**config.mk**
```make
export PLATFORM = asap7
export DESIGN_NAME = hazard_fwd_unit
export DESIGN_NICKNAME = d
export VERILOG_FILES = /design/src/rtl/hazard_fwd_unit.sv
export SDC_FILE = /design/constraint.sdc
export NUM_CORES = 1
export LEC_CHECK = 0
export BUFFER_PORTS_ARGS = -buffer_cell BUFx4_ASAP7_75t_R
export CAP_MARGIN = 20
export CORE_MARGIN = 2
export CORE_UTILIZATION = 45
export CORNER = WC
export DETAILED_ROUTE_END_ITERATION = 10
export GPL_TIMING_DRIVEN = 0
export HOLD_SLACK_MARGIN = 3.0
export PLACE_DENSITY = 0.65
export SLEW_MARGIN = 30
export SYNTH_ARGS = -nofsm -noshare
export SYNTH_HDL_FRONTEND = slang
export SYNTH_HIERARCHICAL = 1
export SYNTH_MINIMUM_KEEP_SIZE = 0
export SYNTH_SLANG_ARGS = --single-unit
export TNS_END_PERCENT = 1
```
**constraint.sdc**
```tcl
# times in ps, capacitances in fF
create_clock -name clk -period 850 [get_ports clk]
set_input_delay 170 -clock clk [delete_from_list [all_inputs] [get_ports clk]]
set_output_delay 170 -clock clk [all_outputs]
set_load 1 [all_outputs]
```
**src/rtl/hazard_fwd_unit.sv**
```systemverilog
// hazard_fwd_unit
//   Data-hazard unit beside the decode stage. Holds the decoded instruction
//   (ID register), tracks the destinations of the last FWD_DEPTH issued
//   instructions in a valid-tagged shift chain, and produces per-operand
//   forwarding selects plus a load-use stall.
//
//   Ports
//     clk, reset       clock; synchronous active-low reset
//     id_*             decoded instruction fields (valid, rs, rt, use_rs,
//                      use_rt, rd, we, is_load)
//     flush            kill the instruction currently held in the ID register
//     fwd_sel_a/b      0 = register file, k = result of chain stage k-1
//     stall            hold fetch/decode this cycle (combinational)
//     rd_last/we_last  destination / write qualifier of the oldest stage
//
//   Parameter constraints: 1 <= FWD_DEPTH <= 7, 2**SEL_W > FWD_DEPTH,
//   1 <= LD_LAT <= FWD_DEPTH-1.

// Per-stage comparator: one instance per chain entry.
module hazard_fwd_match #(
  parameter int REG_AW      = 5,
  parameter int ZERO_REG_EN = 1
) (
  input  logic              valid,
  input  logic              we,
  input  logic [REG_AW-1:0] rd,
  input  logic [REG_AW-1:0] rs,
  input  logic [REG_AW-1:0] rt,
  output logic              hit_rs,
  output logic              hit_rt
);
  logic live;

  // A hit implies rd equals the source, so excluding rd==0 excludes r0 reads.
  assign live   = valid & we & ~((ZERO_REG_EN != 0) && (rd == '0));
  assign hit_rs = live & (rd == rs);
  assign hit_rt = live & (rd == rt);
endmodule

module hazard_fwd_unit #(
  parameter int REG_AW      = 5,
  parameter int FWD_DEPTH   = 3,
  parameter int SEL_W       = 2,
  parameter int LD_LAT      = 1,
  parameter int ZERO_REG_EN = 1
) (
  input  logic              clk,
  input  logic              reset,
  input  logic              id_valid,
  input  logic [REG_AW-1:0] id_rs,
  input  logic [REG_AW-1:0] id_rt,
  input  logic              id_use_rs,
  input  logic              id_use_rt,
  input  logic [REG_AW-1:0] id_rd,
  input  logic              id_we,
  input  logic              id_is_load,
  input  logic              flush,
  output logic [SEL_W-1:0]  fwd_sel_a,
  output logic [SEL_W-1:0]  fwd_sel_b,
  output logic              stall,
  output logic [REG_AW-1:0] rd_last,
  output logic              we_last
);
  typedef struct packed {
    logic              valid;
    logic [REG_AW-1:0] rs;
    logic [REG_AW-1:0] rt;
    logic              use_rs;
    logic              use_rt;
    logic [REG_AW-1:0] rd;
    logic              we;
    logic              ld;
  } id_t;

  // Stages closer than LD_LAT cannot supply load data yet.
  localparam logic [FWD_DEPTH-1:0] LD_MASK = FWD_DEPTH'((1 << LD_LAT) - 1);

  id_t id_q, id_in;

  logic [FWD_DEPTH-1:0]             vld_pipe, we_pipe, ld_pipe;
  logic [FWD_DEPTH-1:0][REG_AW-1:0] rd_pipe;
  logic [FWD_DEPTH-1:0]             hit_rs, hit_rt, use_hit_rs, use_hit_rt;
  logic                             advance;

  assign id_in = '{valid: id_valid, rs: id_rs, rt: id_rt, use_rs: id_use_rs,
                   use_rt: id_use_rt, rd: id_rd, we: id_we, ld: id_is_load};

  for (genvar k = 0; k < FWD_DEPTH; k++) begin : g_stage
    hazard_fwd_match #(
      .REG_AW      (REG_AW),
      .ZERO_REG_EN (ZERO_REG_EN)
    ) u_match (
      .valid  (vld_pipe[k]),
      .we     (we_pipe[k]),
      .rd     (rd_pipe[k]),
      .rs     (id_q.rs),
      .rt     (id_q.rt),
      .hit_rs (hit_rs[k]),
      .hit_rt (hit_rt[k])
    );
  end

  assign use_hit_rs = hit_rs & {FWD_DEPTH{id_q.valid & id_q.use_rs}};
  assign use_hit_rt = hit_rt & {FWD_DEPTH{id_q.valid & id_q.use_rt}};

  // Stall length falls out naturally: bubbles push the load past LD_LAT.
  assign stall   = id_q.valid & ~flush &
                   (|(ld_pipe & LD_MASK & (use_hit_rs | use_hit_rt)));
  assign advance = ~stall & ~flush;

  // Scan oldest to youngest so the youngest producer overrides.
  always_comb begin
    fwd_sel_a = '0;
    fwd_sel_b = '0;
    for (int k = FWD_DEPTH - 1; k >= 0; k--) begin
      if (use_hit_rs[k]) fwd_sel_a = SEL_W'(k + 1);
      if (use_hit_rt[k]) fwd_sel_b = SEL_W'(k + 1);
    end
    if (stall) begin
      fwd_sel_a = '0;
      fwd_sel_b = '0;
    end
  end

  always_ff @(posedge clk) begin
    if (!reset) begin
      id_q     <= '0;
      vld_pipe <= '0;
      we_pipe  <= '0;
      ld_pipe  <= '0;
      rd_pipe  <= '0;
    end else begin
      if (flush)       id_q <= '0;
      else if (!stall) id_q <= id_in;

      // Chain never stalls; a held or flushed ID slot issues a bubble.
      for (int k = 1; k < FWD_DEPTH; k++) begin
        vld_pipe[k] <= vld_pipe[k-1];
        we_pipe[k]  <= we_pipe[k-1];
        ld_pipe[k]  <= ld_pipe[k-1];
        rd_pipe[k]  <= rd_pipe[k-1];
      end
      if (advance) begin
        vld_pipe[0] <= id_q.valid;
        we_pipe[0]  <= id_q.we;
        ld_pipe[0]  <= id_q.ld;
        rd_pipe[0]  <= id_q.rd;
      end else begin
        vld_pipe[0] <= 1'b0;
        we_pipe[0]  <= 1'b0;
        ld_pipe[0]  <= 1'b0;
        rd_pipe[0]  <= '0;
      end
    end
  end

  assign rd_last = rd_pipe[FWD_DEPTH-1];
  assign we_last = vld_pipe[FWD_DEPTH-1] & we_pipe[FWD_DEPTH-1];
endmodule
```
### Word-level counts from Yosys, hierarchy flattened

Index checks and enable logic that the tools add are counted.

* bits of input ports: 23
* register bits: 42
* logic and storage cells: 63

* muxes and demuxes: 8
* bitwise operators: 27
* reductions and logical operators: 6
* equal/unequal tests: 6

Operator list (count)
* $eq A5 B5 Y1: 6
* $and A1 B1 Y1: 17
* $mux W2: 8
* $logic_not A5 Y1: 3
* $and A3 B3 Y3: 2
* $not A1 Y1: 6
* $and A1 B3 Y3: 1
* $or A3 B3 Y3: 1
* $reduce_or A3 Y1: 1
* $reduce_and A2 Y1: 1
* $reduce_or A2 Y1: 1

### Logic depth before layout (Yosys ltp)

Gate-level depths: netlist (run 1).

* depth in word-level cells: 12
* mapped depth: 11

### By module

Netlist (run 1), hierarchy kept.

Modules (own cells, without submodules)
* hazard_fwd_unit: cells each 194, instances 1, area an instance 26.623 um^2, seq. area each 12.247 um^2
* hazard_fwd_match: cells each 18, instances 3, area an instance 2.318 um^2, seq. area each 0.000 um^2

### Worst setup path before layout (run 1)

Ideal clock, no wire load.

* path kind: reg-to-output
* from: reg id_q[12] (netlist bit)
* to: out fwd_sel_a[0]
* cell stages (with the launch flop): 10
* required time: 680.0 ps
* slack: 247.6 ps
* path buffers: 2
* data arrival time: 432.4 ps
* cells stage by stage: DFFHQNx1 > INVx1 > OA22x2 > AND3x1 > AND4x2 > AO22x1 > BUFx6f > AND2x4 > BUFx12f > NOR2x1

* longest elaborated chain between the ends: 8

Ends and longest elaborated chain
* start, declared: line 78 `id_t id_q, id_in;`
* start signal, assigned: line 134 `else if (!stall) id_q <= id_in;`
* $eq A5 B5 Y1: line 37 `assign hit_rt = live & (rd == rt);`
* $and A1 B1 Y1: line 37
* net hit_rt[0]: line 82 `logic [FWD_DEPTH-1:0] hit_rs, hit_rt, use_hit_rs, use_hit_rt;`
* $and A3 B3 Y3: line 104 `assign use_hit_rt = hit_rt & {FWD_DEPTH{id_q.valid & id_q.use_rt}};`
* $or A3 B3 Y3: line 108 `(|(ld_pipe & LD_MASK & (use_hit_rs | use_hit_rt)));`
* $and A1 B3 Y3: line 108
* $reduce_or A3 Y1: line 108
* $and A1 B1 Y1: line 107 `assign stall = id_q.valid & ~flush &`
* net stall: line 60 `output logic stall,`
* $mux W2: line 119 `if (stall) begin`
* end, declared: line 58 `output logic [SEL_W-1:0] fwd_sel_a,`

The timed path passes the listed nets, and every way through them passes these cells.

### Worst setup path in the final report (run 1)

* from: reg id_q[12] (netlist bit)
* to: out fwd_sel_b[1]

* longest elaborated chain between the ends: 8

Ends and longest elaborated chain
* $eq A5 B5 Y1 *: line 37
* $and A1 B1 Y1 *: line 37
* net hit_rt[0]: line 82
* $and A3 B3 Y3 *: line 104
* $or A3 B3 Y3: line 108
* $and A1 B3 Y3: line 108
* $reduce_or A3 Y1: line 108
* $and A1 B1 Y1: line 107
* $mux W2 *: line 119
* end, declared: line 59 `output logic [SEL_W-1:0] fwd_sel_b,`

Mark *: on every way through the listed nets, which the timed path passes. The rest lies on a longest branch.

==> impl_metrics.xml, run 1 <==
<?xml version="1.0" encoding="UTF-8"?>
<metrics>
  <group name="outcome">
    <metric name="status" unit="">complete, no violations</metric>
  </group>
  <group name="critical_path">
    <metric name="setup.worst_path.start" unit="">id_q[12]$_SDFFE_PP0N_</metric>
    <metric name="crit_path_class" unit="">reg2out</metric>
    <metric name="critical_path.reg2reg.startpoint" unit="">id_q[12]$_SDFFE_PP0N_</metric>
    <metric name="worst_case_reg_to_reg_path_depth" unit="">10</metric>
    <metric name="critPathCaptureType" unit="">output port</metric>
    <metric name="cp_data_arrival_time" unit="ps">605</metric>
    <metric name="cp_max_fo" unit="">10</metric>
    <metric name="reg2reg_setup_slack" unit="ps">298</metric>
    <metric name="cp_data_required_time" unit="ps">680</metric>
    <metric name="worst_setup_path_start_kind" unit="">register</metric>
    <metric name="worstReg2RegEnd" unit="">id_q[9]$_SDFFE_PP0N_</metric>
    <metric name="endpoint" unit="">fwd_sel_b[1]</metric>
  </group>
  <group name="floorplan">
    <metric name="placeableCoreArea" unit="um2">71.9</metric>
    <metric name="die-height" unit="um">12.6</metric>
    <metric name="top_level_ports" unit="">34</metric>
    <metric name="dieArea" unit="um2">160</metric>
    <metric name="effective_utilization_at_floorplan" unit="">0.467</metric>
    <metric name="std_cell_rows" unit="">31</metric>
    <metric name="die-width" unit="um">12.6</metric>
  </group>
  <group name="sta">
    <metric name="timing.final.max_slew_violations" unit="">0</metric>
    <metric name="finalCritPeriodShare" unit="">0.911</metric>
    <metric name="timing.final.hold_violations" unit="">0</metric>
    <metric name="timing.final.crit_period" unit="ps">775</metric>
    <metric name="rsz0062_at_grt" unit="">no</metric>
    <metric name="setup-tns-final" unit="ps">0</metric>
    <metric name="fmax" unit="MHz">1290</metric>
    <metric name="timing.clock.skew" unit="ps">8.11</metric>
    <metric name="timing.max_slew.rel_slack" unit="">0.673</metric>
    <metric name="worst-slew-pin-transition" unit="ps">105</metric>
    <metric name="setup_viol" unit="">0</metric>
  </group>
  <group name="pwr">
    <metric name="p_leak" unit="uW">0.571</metric>
    <metric name="power.ir.vdd_worst" unit="uV">808</metric>
    <metric name="cellPowerDensity" unit="nW/um2">2320</metric>
  </group>
  <group name="finish">
    <metric name="area_delta_synth_final" unit="%">18.8</metric>
    <metric name="drive_gt1_frac" unit="">0.509</metric>
    <metric name="final_core_util" unit="">0.555</metric>
    <metric name="antenna_cells_inserted" unit="">0</metric>
    <metric name="design.final.nets" unit="">311</metric>
    <metric name="final_design_area_no_fill" unit="um2">39.9</metric>
  </group>
  <group name="clock_network">
    <metric name="h-tree-depth" unit="">2</metric>
    <metric name="tritoncts_clock_tree" unit="">built</metric>
    <metric name="cts.reportedPaths.clkPinSlew" unit="ps">59</metric>
    <metric name="cts.repair.resized" unit="">0</metric>
    <metric name="clkLatencyLatePin" unit="ps">80</metric>
    <metric name="cts_hold_repair.buffers" unit="">0</metric>
    <metric name="cts.path.max_buffers" unit="">2</metric>
    <metric name="setup_repair_bufs_after_cts" unit="">0</metric>
    <metric name="clk_root_buffer_cell" unit="">BUFx2_ASAP7_75t_R</metric>
    <metric name="cts_buffers" unit="">5</metric>
    <metric name="numClockSinks" unit="">42</metric>
  </group>
  <group name="drt">
    <metric name="vias" unit="">1990</metric>
    <metric name="detail_route.first_pass.iterations" unit="">3</metric>
    <metric name="drt-wirelength-per-cell" unit="um">1.53</metric>
    <metric name="drt_wl_total" unit="um">537</metric>
    <metric name="vias_per_cell" unit="">5.67</metric>
    <metric name="drt_initial_violations" unit="">49</metric>
    <metric name="drt.antenna.violating_nets" unit="">0</metric>
    <metric name="detail_route.drc_violations" unit="">0</metric>
  </group>
  <group name="place">
    <metric name="placed_wire_length_estimate" unit="um">450</metric>
    <metric name="io_buffer_count" unit="">33</metric>
    <metric name="routabilityCongestion" unit="">0.542</metric>
    <metric name="area_after_detailed_placement" unit="um2">38.8</metric>
  </group>
  <group name="global_route">
    <metric name="grtUsageTotal" unit="">0.0411</metric>
    <metric name="first_pass_grt_wire_length" unit="um">861</metric>
    <metric name="grt_remaining_overflow" unit="">0</metric>
    <metric name="maximum_number_of_pins_on_one_net_before_global_route_repair" unit="">14</metric>
    <metric name="grt_pass1_vias" unit="">1875</metric>
  </group>
  <group name="min_path">
    <metric name="worstHoldPathType" unit="">reg2reg</metric>
    <metric name="min_delay_path_depth" unit="">1</metric>
    <metric name="min_from" unit="">id_q[4]$_SDFFE_PP0N_</metric>
  </group>
  <group name="logic_synthesis">
    <metric name="yosysWarnings" unit="">35</metric>
    <metric name="synth_area_per_cell" unit="um2">0.135</metric>
    <metric name="yosysSeqAreaShare" unit="">0.365</metric>
    <metric name="post_syn_area" unit="um2">33.6</metric>
    <metric name="synth_cells" unit="">248</metric>
    <metric name="synthDistinctLibCells" unit="">29</metric>
    <metric name="synth_fp_nets" unit="">271</metric>
    <metric name="yosys_register_bits" unit="">42</metric>
  </group>
  <group name="run">
    <metric name="maxCapViolations" unit="">0</metric>
  </group>
</metrics>
-- layout by cell type (no fill, tap or decap), drive strengths merged, types with 3 or more instances in the layout --
cell type and instances:
AOI22 3, XNOR2 24, BUF 74, NAND3 17, AND2 16, NOR2 16
AND4 6, DFFHQN 42, OA211 19, OR5 5, OA22 3, AND3 9
OA21 3, INV 44
-- metrics by stage --
step | power (uW) | std cells | worst slack (ps) | hold slack, ps
after detailed placement | 60.4 | 343 | 175 | 82.7
after CTS | 93.3 | 351 | 72.2 | 77.5
after floorplan | 57.3 | 248 | 248 | 80.1
after global placement | 60.3 | 343 | 177 | 81.3
final | 92.5 | 351 | 75.4 | 77.1
after global routing | 94.8 | 351 | 46.7 | 81.2
-- per-layer routing --
metal | global-route usage | share of wire | routed length, um | up-vias
M1 | - | - | - | 857
M2 | 0.0861 | 0.41 | 221 | 1048
M3 | 0.0792 | 0.47 | 251 | 63
M4 | 0.0196 | 0.076 | 41 | 22
M5 | 0.0158 | 0.043 | 23 | 0
M6 | 0 | 0 | 0 | 0
M7 | 0 | 0 | 0 | -
-- how the worst min path moves through the flow --
stage / end / slack, ps
CTS: rd_pipe[2]$_SDFF_PN0_ / 78
finish: rd_pipe[2]$_SDFF_PN0_ / 77
detailed placement: ld_pipe[0]$_SDFF_PN0_ / 83
global route: rd_pipe[2]$_SDFF_PN0_ / 81
global placement: ld_pipe[0]$_SDFF_PN0_ / 81
floorplan: ld_pipe[0]$_SDFF_PN0_ / 80
-- flip-flops by register name, indices dropped and copies added, names as in the netlist --
| signal | count |
|---|---|
| ld_pipe | 1 |
| vld_pipe | 3 |
| rd_pipe | 10 |
| id_q | 20 |
| rd_last | 5 |
| we_pipe | 3 |
-- critical path: stages, from the launching register on --
cell	delay [ps]
DFFHQNx1_ASAP7_75t_R	101
INVx1_ASAP7_75t_R	60
OA22x2_ASAP7_75t_R	52
AND3x1_ASAP7_75t_R	34
AND4x2_ASAP7_75t_R	57
AO22x1_ASAP7_75t_R	43
BUFx6f_ASAP7_75t_R	38
AND2x4_ASAP7_75t_R	42
BUFx12f_ASAP7_75t_R	33
NOR2x1_ASAP7_75t_R	18
BUFx4_ASAP7_75t_R	41
-- synth_stat cells, drive strengths merged --
library cell / count / area [um2]
NOR2: 16 / 1.46
OA21: 3 / 0.306
NAND2: 1 / 0.0875
AO21: 1 / 0.0875
NAND3: 17 / 2.73
OR3: 2 / 0.175
OR5: 5 / 0.583
OR2: 1 / 0.175
BUF: 33 / 3.46
AND4: 6 / 0.700
INV: 44 / 2.01
DFFHQN: 42 / 12.2
OA211: 19 / 2.22
OA22: 3 / 0.437
XNOR2: 24 / 3.89
AO22: 1 / 0.131
AOI22: 3 / 0.437
AND3: 9 / 0.787
OR4: 2 / 0.204
AND2: 16 / 1.46
-- report_power, final --
group	total (uW)	internal, uW	switching (uW)
combinational	10.5	6.62	3.44
sequential	47.9	46.9	0.877
clock	34.1	19.5	14.7
-- cell families after synthesis --
logic type	share of synthesized area
AO/OA/AOI/OAI	0.108
XOR/XNOR	0.116
buffers and inverters	0.163
flip-flops	0.365
AND/OR/NAND/NOR	0.249
-- final cells by class --
type | count | area, um2
Timing Repair Buffer | 33 | 3.37
Clock buffer | 8 | 1.12
Buffer | 33 | 3.46
Multi-Input combinational cell | 129 | 15.9
Inverter | 44 | 2.01
Sequential cell | 42 | 12.2
Tap cell | 62 | 1.81
Fill cell | 390 | 32.0
(Power assumes the default switching activity.)
==> run 2: changes to the inputs <==
Settings changed: GPL_ROUTABILITY_DRIVEN from default to 0, RECOVER_POWER from default to 100.
==> run 2 against run 1 <==
  * Combinational power down 4%
  * Clock power hardly changed
  * Core utilization decreased by 0.73 points
  * Non-clock buffer count did not move
  * Power decreased by 0.49%
  * Cell area shrank 1.3%
  * Register-to-register slack worse by 44 ps
  * Fmax is 2.0% lower
  * Routed wire length up 0.19%
  * Critical path depth unchanged
  * Sequential share of layout area rose by 0.41 points
  * Global-route usage did not move
  * Critical path type unchanged
  * Highest routed layer unchanged
==> impl_metrics.xml, run 2 (synthesized netlist as in run 1, its figures left out) <==
<?xml version="1.0" encoding="UTF-8"?>
<metrics>
  <group name="drt">
    <metric name="drt.antenna.violating_nets" unit="">0</metric>
    <metric name="vias_per_cell" unit="">5.69</metric>
    <metric name="drt-wirelength-per-cell" unit="um">1.53</metric>
    <metric name="drt_wl_total" unit="um">538</metric>
    <metric name="vias" unit="">1997</metric>
    <metric name="detail_route.first_pass.iterations" unit="">3</metric>
    <metric name="drt_initial_violations" unit="">44</metric>
    <metric name="detail_route.drc_violations" unit="">0</metric>
  </group>
  <group name="sta">
    <metric name="timing.max_slew.rel_slack" unit="">0.683</metric>
    <metric name="timing.clock.skew" unit="ps">8.36</metric>
    <metric name="setup-tns-final" unit="ps">0</metric>
    <metric name="fmax" unit="MHz">1270</metric>
    <metric name="setup_viol" unit="">0</metric>
    <metric name="timing.final.crit_period" unit="ps">790</metric>
    <metric name="finalCritPeriodShare" unit="">0.930</metric>
    <metric name="holdWs" unit="ps">77.3</metric>
    <metric name="rsz0062_at_grt" unit="">no</metric>
    <metric name="timing.final.max_slew_violations" unit="">0</metric>
    <metric name="worst-slew-pin-transition" unit="ps">101</metric>
    <metric name="timing.final.hold_violations" unit="">0</metric>
    <metric name="final_critical_path_setup_slack" unit="ps">59.9</metric>
  </group>
  <group name="finish">
    <metric name="design.final.nets" unit="">311</metric>
    <metric name="largest_register_ff_count" unit="">20</metric>
    <metric name="final_core_util" unit="">0.548</metric>
    <metric name="largest-register" unit="">id_q</metric>
    <metric name="antenna_cells_inserted" unit="">0</metric>
    <metric name="final.fill_count" unit="">403</metric>
    <metric name="drive_gt1_frac" unit="">0.509</metric>
    <metric name="area_delta_synth_final" unit="%">17.2</metric>
    <metric name="commonest_cells_after_routing_fill_and_taps_aside" unit="">42 x DFFHQNx1_ASAP7_75t_R, 41 x INVx1_ASAP7_75t_R, 33 x BUFx4_ASAP7_75t_R</metric>
    <metric name="final_common_cell" unit="">DFFHQNx1_ASAP7_75t_R</metric>
  </group>
  <group name="global_route">
    <metric name="grtUsageTotal" unit="">0.0411</metric>
    <metric name="first_pass_grt_wire_length" unit="um">861</metric>
    <metric name="grt_pass1_vias" unit="">1875</metric>
    <metric name="maximum_number_of_pins_on_one_net_before_global_route_repair" unit="">14</metric>
    <metric name="grt_remaining_overflow" unit="">0</metric>
  </group>
  <group name="clock_network">
    <metric name="cts_buffers" unit="">5</metric>
    <metric name="cts.repair.resized" unit="">0</metric>
    <metric name="numClockSinks" unit="">42</metric>
    <metric name="clkLatencyLatePin" unit="ps">80</metric>
    <metric name="cts.path.max_buffers" unit="">2</metric>
    <metric name="setup_repair_bufs_after_cts" unit="">0</metric>
    <metric name="clk_root_buffer_cell" unit="">BUFx2_ASAP7_75t_R</metric>
    <metric name="h-tree-depth" unit="">2</metric>
    <metric name="cts_hold_repair.buffers" unit="">0</metric>
    <metric name="cts.reportedPaths.clkPinSlew" unit="ps">59</metric>
    <metric name="tritoncts_clock_tree" unit="">built</metric>
  </group>
  <group name="critical_path">
    <metric name="crit_path_class" unit="">reg2out</metric>
    <metric name="critPathCaptureType" unit="">output port</metric>
    <metric name="cp_data_required_time" unit="ps">680</metric>
    <metric name="worst_setup_path_start_kind" unit="">register</metric>
    <metric name="cp_max_fo" unit="">10</metric>
    <metric name="cp_data_arrival_time" unit="ps">620</metric>
    <metric name="worst_case_reg_to_reg_path_depth" unit="">10</metric>
  </group>
  <group name="floorplan">
    <metric name="die-height" unit="um">12.6</metric>
    <metric name="top_level_ports" unit="">34</metric>
    <metric name="die-width" unit="um">12.6</metric>
    <metric name="effective_utilization_at_floorplan" unit="">0.467</metric>
    <metric name="dieArea" unit="um2">160</metric>
    <metric name="std_cell_rows" unit="">31</metric>
    <metric name="placeableCoreArea" unit="um2">71.9</metric>
  </group>
  <group name="min_path">
    <metric name="worstHoldPathType" unit="">reg2reg</metric>
    <metric name="min_delay_path_depth" unit="">1</metric>
  </group>
  <group name="pwr">
    <metric name="power.ir.vdd_worst" unit="uV">806</metric>
    <metric name="cellPowerDensity" unit="nW/um2">2340</metric>
    <metric name="power.total" unit="uW">92.1</metric>
    <metric name="p_leak" unit="uW">0.545</metric>
  </group>
  <group name="outcome">
    <metric name="status" unit="">complete, no violations</metric>
  </group>
  <group name="place">
    <metric name="placed_wire_length_estimate" unit="um">450</metric>
    <metric name="preCtsSetupSlack" unit="ps">175</metric>
    <metric name="io_buffer_count" unit="">33</metric>
  </group>
  <group name="run">
    <metric name="maxCapViolations" unit="">0</metric>
  </group>
</metrics>
## run 2: cell types whose count changed in the layout (fill, tap and decap cells not counted)
cell	change
AND2x2_ASAP7_75t_R	+1
AND2x4_ASAP7_75t_R	-1
BUFx3_ASAP7_75t_R	-9
BUFx4f_ASAP7_75t_R	-1
BUFx6f_ASAP7_75t_R	-4
BUFx2_ASAP7_75t_R	+14
## run 2: metal layers
metal  vias to the layer above  GRT usage  routed length [um]
M2                        1057     0.0861                 223
M6                           0          0                   0
M7                           -          0                   0
M5                           0     0.0158                  23
M3                          61     0.0792                 251
M4                          22     0.0196                  40
M1                         857          -                   -
## run 2: worst max-delay path, stage by stage (launching register included)
cell and delay, ps:
DFFHQNx1_ASAP7_75t_R 101, INVx1_ASAP7_75t_R 60, OA22x2_ASAP7_75t_R 52, AND3x1_ASAP7_75t_R 34, AND4x2_ASAP7_75t_R 57, AO22x1_ASAP7_75t_R 43
BUFx6f_ASAP7_75t_R 38, AND2x2_ASAP7_75t_R 53, BUFx12f_ASAP7_75t_R 38, NOR2x1_ASAP7_75t_R 18, BUFx4_ASAP7_75t_R 41
## run 2: stage by stage
stage                     instance area [um2]  cells
after floorplan                          33.6    248
after global placement                   38.8    343
after detailed placement                 38.8    343
after CTS                                39.9    351
after global routing                     39.4    351
final                                    39.4    351
## run 2: worst paths after layout
kind | start | endpoint | slack (ps)
setup / recovery | id_q[12]$_SDFFE_PP0N_ | fwd_sel_b[1] | 60
hold reg to reg | id_q[4]$_SDFFE_PP0N_ | rd_pipe[2]$_SDFF_PN0_ | 77
hold / removal | id_q[4]$_SDFFE_PP0N_ | rd_pipe[2]$_SDFF_PN0_ | 77
setup reg to reg | id_q[12]$_SDFFE_PP0N_ | id_q[9]$_SDFFE_PP0N_ | 254
## run 2: area by class of cell
cell class	count	area, um2	share of cell area
multi-input cells	129	15.8	0.402
flip-flops and latches	42	12.2	0.311
repair buffers	33	3.37	0.0856
plain buffers	33	2.99	0.0760
inverters	44	2.01	0.0511
well taps	62	1.81	0.0459
clock buffers	8	1.12	0.0285
## run 2: where the power goes
part	switching (uW)	total, uW	internal (uW)
Clock	14.6	34.1	19.5
Sequential	0.877	47.9	46.9
Combinational	3.39	10.1	6.28
Total	18.9	92.1	72.6
